### src/rtl/bocong_noitiep_pkg.sv
// ---------------------------------------------------------------------------
// bocong_pkg
//   Shared definitions for the nibble-serial adder (bocong_noitiep).
//   - NIB_W            : width of one adder slice (one nibble)
//   - ST_IDLE/RUN/DONE : state encoding constants for the sequencer FSM
//   - state_t          : enum built on those constants
//   - idx_width()      : width of the nibble index counter, never below 1
// ---------------------------------------------------------------------------
package bocong_pkg;

  localparam int NIB_W = 4;

  localparam logic [1:0] ST_IDLE = 2'd0;
  localparam logic [1:0] ST_RUN  = 2'd1;
  localparam logic [1:0] ST_DONE = 2'd2;

  typedef enum logic [1:0] {
    IDLE = ST_IDLE,
    RUN  = ST_RUN,
    DONE = ST_DONE
  } state_t;

  // clog2 of the nibble count, clamped to 1 so a single-nibble build
  // still has a legal (if unused) counter bit.
  function automatic int idx_width(input int nibbles);
    int w;
    if (nibbles > 1) begin
      w = $clog2(nibbles);
    end else begin
      w = 1;
    end
    return w;
  endfunction

endpackage

### src/rtl/bocong_noitiep_if.sv
// ---------------------------------------------------------------------------
// bocong_noitiep_if
//   Operand/result bundle of the nibble-serial adder.
//   master : the requester (drives start, a, b, cin; observes busy/done/s/cout)
//   slave  : the adder itself
//   Signals:
//     start     request strobe, honoured only while the adder is idle
//     a, b      W-bit operands (W = 4*NIBBLES)
//     cin       carry-in
//     busy      adder is running or presenting its result
//     done      one-cycle pulse, s/cout hold the finished result
//     s, cout   registered sum and final carry-out
// ---------------------------------------------------------------------------
interface bocong_noitiep_if
  import bocong_pkg::*;
#(
  parameter int NIBBLES = 4
) ();

  localparam int W = NIB_W * NIBBLES;

  logic         start;
  logic [W-1:0] a;
  logic [W-1:0] b;
  logic         cin;
  logic         busy;
  logic         done;
  logic [W-1:0] s;
  logic         cout;

  modport master (
    output start, a, b, cin,
    input  busy, done, s, cout
  );

  modport slave (
    input  start, a, b, cin,
    output busy, done, s, cout
  );

endinterface

### src/rtl/bocong_noitiep_cong4bit.sv
// ---------------------------------------------------------------------------
// cong4bit
//   Purely combinational 4-bit ripple-carry adder: {cout, s} = a + b + cin.
//   Ports:
//     a, b  [3:0]  addends
//     cin          carry into bit 0
//     cout         carry out of bit 3
//     s     [3:0]  sum
//   Built as an explicit chain of full adders so the carry path is the
//   familiar four-stage ripple.
// ---------------------------------------------------------------------------
module cong4bit (
  input  logic [3:0] a,
  input  logic [3:0] b,
  input  logic       cin,
  output logic       cout,
  output logic [3:0] s
);

  // c[i] is the carry into bit i; c[4] leaves the slice.
  logic [4:0] c;

  assign c[0] = cin;

  for (genvar i = 0; i < 4; i++) begin : g_fa
    logic p;
    assign p        = a[i] ^ b[i];
    assign s[i]     = p ^ c[i];
    assign c[i + 1] = (a[i] & b[i]) | (p & c[i]);
  end

  assign cout = c[4];

endmodule

### src/rtl/bocong_noitiep.sv
// ---------------------------------------------------------------------------
// bocong_noitiep
//   Nibble-serial W-bit adder (W = 4*NIBBLES). A start seen while idle
//   latches both operands and the carry-in; one nibble is then added per
//   clock, LSB first, through a single 4-bit ripple slice, with the carry
//   chained between cycles in a register. After the last nibble the final
//   carry is captured and done pulses for one cycle.
//   Ports:
//     clk   rising-edge clock
//     rst   synchronous, active-high reset
//     bus   bocong_noitiep_if.slave (start/a/b/cin in, busy/done/s/cout out)
//   Latency: start accepted at edge E0, nibbles added at E1..E_NIBBLES,
//   done high in the cycle after E_NIBBLES. Starts arriving while busy
//   (including the done cycle) are dropped.
// ---------------------------------------------------------------------------
module bocong_noitiep
  import bocong_pkg::*;
#(
  parameter int NIBBLES = 4
) (
  input  logic               clk,
  input  logic               rst,
  bocong_noitiep_if.slave    bus
);

  localparam int W     = NIB_W * NIBBLES;
  localparam int IDX_W = idx_width(NIBBLES);
  localparam logic [IDX_W-1:0] IDX_LAST = IDX_W'(NIBBLES - 1);

  if (NIBBLES < 1 || NIBBLES > 16) begin : g_bad_nibbles
    $error("bocong_noitiep: NIBBLES must be in 1..16");
  end

  // ------------------------------------------------------------------
  // State and datapath registers
  // ------------------------------------------------------------------
  state_t                         state_r;
  state_t                         state_nxt_s;

  logic [NIBBLES-1:0][NIB_W-1:0]  opa_r;
  logic [NIBBLES-1:0][NIB_W-1:0]  opb_r;
  logic [NIBBLES-1:0][NIB_W-1:0]  sum_r;
  logic [IDX_W-1:0]               idx_r;
  logic                           carry_r;
  logic                           cout_r;
  logic                           busy_r;
  logic                           done_r;

  // FSM decode strobes
  logic                           load_s;
  logic                           step_s;
  logic                           last_s;

  // Nibble adder hookup
  logic [NIB_W-1:0]               nib_a_s;
  logic [NIB_W-1:0]               nib_b_s;
  logic [NIB_W-1:0]               nib_sum_s;
  logic                           nib_cout_s;

  // ------------------------------------------------------------------
  // The one and only adder slice; idx selects which nibble it sees.
  // ------------------------------------------------------------------
  assign nib_a_s = opa_r[idx_r];
  assign nib_b_s = opb_r[idx_r];

  cong4bit u_cong4bit (
    .a    (nib_a_s),
    .b    (nib_b_s),
    .cin  (carry_r),
    .cout (nib_cout_s),
    .s    (nib_sum_s)
  );

  // Next-state logic and datapath strobes.
  always_comb begin
    state_nxt_s = state_r;
    load_s      = 1'b0;
    step_s      = 1'b0;
    last_s      = 1'b0;
    case (state_r)
      IDLE: begin
        if (bus.start) begin
          load_s      = 1'b1;
          state_nxt_s = RUN;
        end else begin
          state_nxt_s = IDLE;
        end
      end
      RUN: begin
        step_s = 1'b1;
        if (idx_r == IDX_LAST) begin
          last_s      = 1'b1;
          state_nxt_s = DONE;
        end else begin
          state_nxt_s = RUN;
        end
      end
      DONE: begin
        // start is deliberately not looked at here: no queuing.
        state_nxt_s = IDLE;
      end
      default: begin
        state_nxt_s = IDLE;
      end
    endcase
  end

  // State register plus busy/done flags registered from the next state,
  // so both outputs come straight from flops.
  always_ff @(posedge clk) begin
    if (rst) begin
      state_r <= IDLE;
      busy_r  <= 1'b0;
      done_r  <= 1'b0;
    end else begin
      state_r <= state_nxt_s;
      busy_r  <= (state_nxt_s != IDLE);
      done_r  <= (state_nxt_s == DONE);
    end
  end

  // Operand capture, carry chaining, nibble write-back and index counting.
  always_ff @(posedge clk) begin
    if (rst) begin
      opa_r   <= '0;
      opb_r   <= '0;
      sum_r   <= '0;
      idx_r   <= '0;
      carry_r <= 1'b0;
      cout_r  <= 1'b0;
    end else begin
      if (load_s) begin
        opa_r   <= bus.a;
        opb_r   <= bus.b;
        carry_r <= bus.cin;
        idx_r   <= '0;
      end else if (step_s) begin
        sum_r[idx_r] <= nib_sum_s;
        carry_r      <= nib_cout_s;
        if (last_s) begin
          // Park the index at 0 so it never walks past the top nibble.
          idx_r  <= '0;
          cout_r <= nib_cout_s;
        end else begin
          idx_r  <= idx_r + IDX_W'(1);
        end
      end else begin
        idx_r <= idx_r;
      end
    end
  end

  assign bus.busy = busy_r;
  assign bus.done = done_r;
  assign bus.s    = W'(sum_r);
  assign bus.cout = cout_r;

endmodule

### src/flat_wrapper.sv
// flat-port wrapper written by rule: the top's interface ports become plain ports
module bocong_noitiep_flat import bocong_pkg::*;
#(
  parameter int NIBBLES = 4
)
  (clk, rst, bus_start, bus_a, bus_b, bus_cin, bus_busy, bus_done, bus_s, bus_cout);
  bocong_noitiep_if #(.NIBBLES(NIBBLES)) bus_i ();
  input  logic clk;
  input  logic rst;
  input wire logic [$bits(bus_i.start)-1:0] bus_start;
  input wire logic [$bits(bus_i.a)-1:0] bus_a;
  input wire logic [$bits(bus_i.b)-1:0] bus_b;
  input wire logic [$bits(bus_i.cin)-1:0] bus_cin;
  output wire logic [$bits(bus_i.busy)-1:0] bus_busy;
  output wire logic [$bits(bus_i.done)-1:0] bus_done;
  output wire logic [$bits(bus_i.s)-1:0] bus_s;
  output wire logic [$bits(bus_i.cout)-1:0] bus_cout;
  assign bus_i.start = bus_start;
  assign bus_i.a = bus_a;
  assign bus_i.b = bus_b;
  assign bus_i.cin = bus_cin;
  assign bus_busy = bus_i.busy;
  assign bus_done = bus_i.done;
  assign bus_s = bus_i.s;
  assign bus_cout = bus_i.cout;
  bocong_noitiep #(.NIBBLES(NIBBLES)) u_core (.clk(clk), .rst(rst), .bus(bus_i));
endmodule
### config.mk
export PLATFORM = asap7
export DESIGN_NAME = bocong_noitiep_flat
export DESIGN_NICKNAME = d
export VERILOG_FILES = /design/src/rtl/bocong_noitiep_pkg.sv /design/src/rtl/bocong_noitiep_if.sv /design/src/rtl/bocong_noitiep_cong4bit.sv /design/src/rtl/bocong_noitiep.sv /design/src/flat_wrapper.sv
export SDC_FILE = /design/constraint.sdc
export NUM_CORES = 1
export LEC_CHECK = 0
export BUFFER_PORTS_ARGS = -buffer_cell BUFx2_ASAP7_75t_R
export CAP_MARGIN = 20
export CORE_ASPECT_RATIO = 1.5
export CORE_MARGIN = 3
export CORE_UTILIZATION = 51
export CORNER = WC
export CTS_CLUSTER_DIAMETER = 40
export CTS_CLUSTER_SIZE = 30
export DETAILED_ROUTE_END_ITERATION = 16
export PLACE_DENSITY = 0.78
export SLEW_MARGIN = 20
export SYNTH_ARGS = -nofsm -noshare
export SYNTH_HDL_FRONTEND = slang
export SYNTH_SLANG_ARGS = --single-unit
### constraint.sdc
# times in ps, capacitances in fF
create_clock -name clk -period 660 [get_ports clk]
set_input_delay 33 -clock clk [delete_from_list [all_inputs] [get_ports clk]]
set_output_delay 33 -clock clk [all_outputs]
set_load 1 [all_outputs]
==> run_results.csv <==
group,metric,value,unit
routing,vias,2628,
worst_setup_path,cpMaxStageDelayCell,"DFFHQNx2",
timing,rsz0062_at_grt,"true",
clock_tree,cts_tree,"done",
grt,grt_pass1_vias,2485,
synthesis,synth_top_area_share,39.5,%
power,power_leakage,0.545,uW
die,fp.dieW,13.3,um
worst_setup_path,r2r-start,"u_core.idx_r[1]",
placed_design,hpwl,591,um
worst_setup_path,crit_path_max_incr_delay,124,ps
clock_tree,clk_pin_slew,72,ps
hold_path,hold_path.startpoint,"rst",
placed_design,place_inst,404,
worst_setup_path,cp.required,726,ps
worst_setup_path,worstSetupPathType,"register to register",
clock_tree,clk_path_buf_depth,2,
die,die_h,16.9,um
worst_setup_path,cp_max_fo,8,
clock_tree,cts.sinks,55,
placed_design,place_congestion,0.529,
final_layout,drive_gt1_share,49.3,%
clock_tree,cts_buffers,5,
routing,drc,0,
outcome,status,"complete, no violations",
synthesis,synth_area_leaders,"DFFHQNx1 (39%), OA211x2 (17%), NAND2x1 (9.0%)",
synthesis,yosysWarnings,1,
final_layout,antenna_cells,0,
final_layout,final_cell_count_no_fill,445,
final_layout,fin_util,59.2,%
placed_design,portBuffers,54,
routing,viasPerCell,5.91,
synthesis,ys_ff_latch,55,
die,initial_utilization,53.3,%
routing,wl,754,um
timing,period_minus_slack,637,ps
routing,drt_iter0_markers,74,
timing,clock.fmax,1570,MHz
worst_setup_path,worstPathArrival,702,ps
timing,finalSetupViolations,0,
final_layout,fin_area,45.1,sq um
clock_tree,clock-root-buffer,"BUFx2",
routing,ant_nets,0,
grt,grt_max_degree,53,
die,io_pins,55,
synthesis,syn_nets,378,
synthesis,async_flop_share,0,%
worst_setup_path,startpoint_type,"register",
worst_setup_path,end_kind,"register",
synthesis,postSynthCellCount,338,
power,powerDensity,3760,nW/um^2
worst_setup_path,reg2regPathDepth,13,
timing,worst_slack,23.4,ps
synthesis,synth_seq_area_share,39.5,%
clock_tree,cts_max_level,2,
die,core,76.2,sq um
grt,grtUsageTotal,3.97,%
die,rows,39,
synthesis,yosys.cell_types.count,22,
routing,drt_first_pass_iters,4,
synthesis,yosys.area.top_type,"DFFHQNx1",
clock_tree,clk_latency,89,ps
final_layout,fillers,418,
synthesis,synth_flop_cell,"DFFHQNx1",
worst_setup_path,reg2reg_slack,23,ps
timing,period_share,96.5,%
hold_path,min_path_cells,4,
timing,worst_pin_slew,209,ps
grt,grt_overflow,0,
synthesis,synth_area,40.6,sq um
worst_setup_path,r2r-end,"u_core.bus.s[7]",
power,ir_drop,1.50,mV
synthesis,avgSynthCellArea,0.120,sq um
timing,slew_headroom,34.6,%
synthesis,synth.most_common_cell,"OA211x2",
final_layout,synthToLayoutAreaGrowth,11.0,%
timing,fin_skew,10.9,ps
worst_setup_path,path_cells,"BUFx6f, NOR2x1, AO21x1, AO21x1, FAx1, INVx1, FAx1, INVx1, FAx1, INVx1, FAx1, INVx1, OA211x2",
placed_design,dp_slack,7.38,ps
timing,hold_viol,0,
final_layout,nets,406,
routing,wire_per_inst,1.69,um
grt,grt_first_pass_wirelength,1150,um
flow_run,maxCapViolCount,0,
timing,fin_setup_tns,0,ps
timing,drv_slew,0,
synthesis,synth_commonest_cells,"OA211x2 (58), DFFHQNx1 (55), INVx1 (49)",
die,dieArea,225,sq um
hold_path,hold_path_class,"primary input to register",
hold_path,hold_end,"u_core.state_r[0]",
placed_design,post_dp_cell_area,41.5,sq um
## per-layer routing
layer	routed length, um	track usage [%]	share of wire [%]
M7	0	0	0
M6	0	0	0
M5	66	2.44	8.8
M4	99	2.98	13
M3	341	7.63	45
M2	246	6.60	33
## final cells by class
class | instances | area (sq um) | area share [%]
inverters | 50 | 2.23 | 4.95
multi-input cells | 162 | 16.6 | 36.9
flip-flops and latches | 55 | 16.1 | 35.6
clock buffers | 8 | 1.08 | 2.39
repair buffers | 92 | 6.84 | 15.2
well taps | 78 | 2.27 | 5.04
## through the flow
step	hold slack, ps	power, uW
after floorplan	26.0	122
after global placement	64.3	122
after detailed placement	64.6	122
after CTS	1.65	169
after global routing	0.203	174
final	3.34	169
## sequential cells by signal (all words and copies together) (netlist names)
signal           count
u_core.idx_r         2
u_core.opb_r        16
u_core.bus.cout      1
u_core.state_r       1
u_core.bus.s        16
u_core.bus.done      1
u_core.bus.busy      1
u_core.carry_r       1
u_core.opa_r        16
## report_power, final
group | total [uW] | switching, uW | internal [uW]
Combinational | 34.5 | 16.2 | 17.9
Sequential | 87.2 | 3.00 | 84.0
Clock | 47.8 | 23.6 | 24.2
Total | 169 | 42.8 | 126
## cell usage in the layout (no fill, tap or decap)
cell      count
DFFHQNx2      1
OR3x1         1
BUFx10        1
OR4x1         3
BUFx2        95
NAND2x1      42
BUFx4f        1
FAx1          4
BUFx6f        1
OR2x2        16
INVx3         1
OR3x2         1
INVx2         1
OA21x2        1
AND4x1        1
DFFHQNx1     54
OA211x2      58
AOI211x1      1
INVx1        48
AO21x1       19
NOR2x1       10
AOI221x1      1
BUFx3         1
AND2x2        2
BUFx24        1
AND3x1        2
## worst max-delay path, delay by kind of cell (launching register included)
| kind | cells | cell delay (ps) |
|---|---|---|
| buffers and inverters | 5 | 160 |
| flip-flops | 1 | 124 |
| AND/OR/NAND/NOR | 1 | 13 |
| adder cells (fa/ha/maj) | 4 | 196 |
| AO/OA/AOI/OAI | 3 | 121 |
## cell families (layout without fill, tap and decap cells)
logic type / after synthesis / in the layout / share of synthesized area (%)
simple gates: 78 / 78 / 17.0
flops: 55 / 55 / 39.5
fa+ha+maj: 4 / 4 / 2.01
buf+inv: 121 / 150 / 19.6
compound gates: 80 / 80 / 21.9
## timing repair
action,4_1_cts,5_1_grt
resized for setup,1,2
endpoints found under the setup margin,4,4
pin swaps,0,1
hold buffers,18,14
setup buffers,0,1
hold endpoints to repair,19,14
## how the worst max path moves through the flow
stage	end	from	cells past startpoint	slack (ps)
final	u_core.bus.s[7]	u_core.idx_r[1]	13	23
after global routing	u_core.bus.s[7]	u_core.idx_r[1]	13	-8
after CTS	u_core.bus.s[7]	u_core.idx_r[1]	11	13
after detailed placement	u_core.bus.s[11]	u_core.idx_r[1]	11	7
after global placement	u_core.bus.s[7]	u_core.idx_r[1]	11	17
after floorplan	u_core.bus.s[7]	u_core.idx_r[1]	14	4
Power figures use the tool's default switching activity.
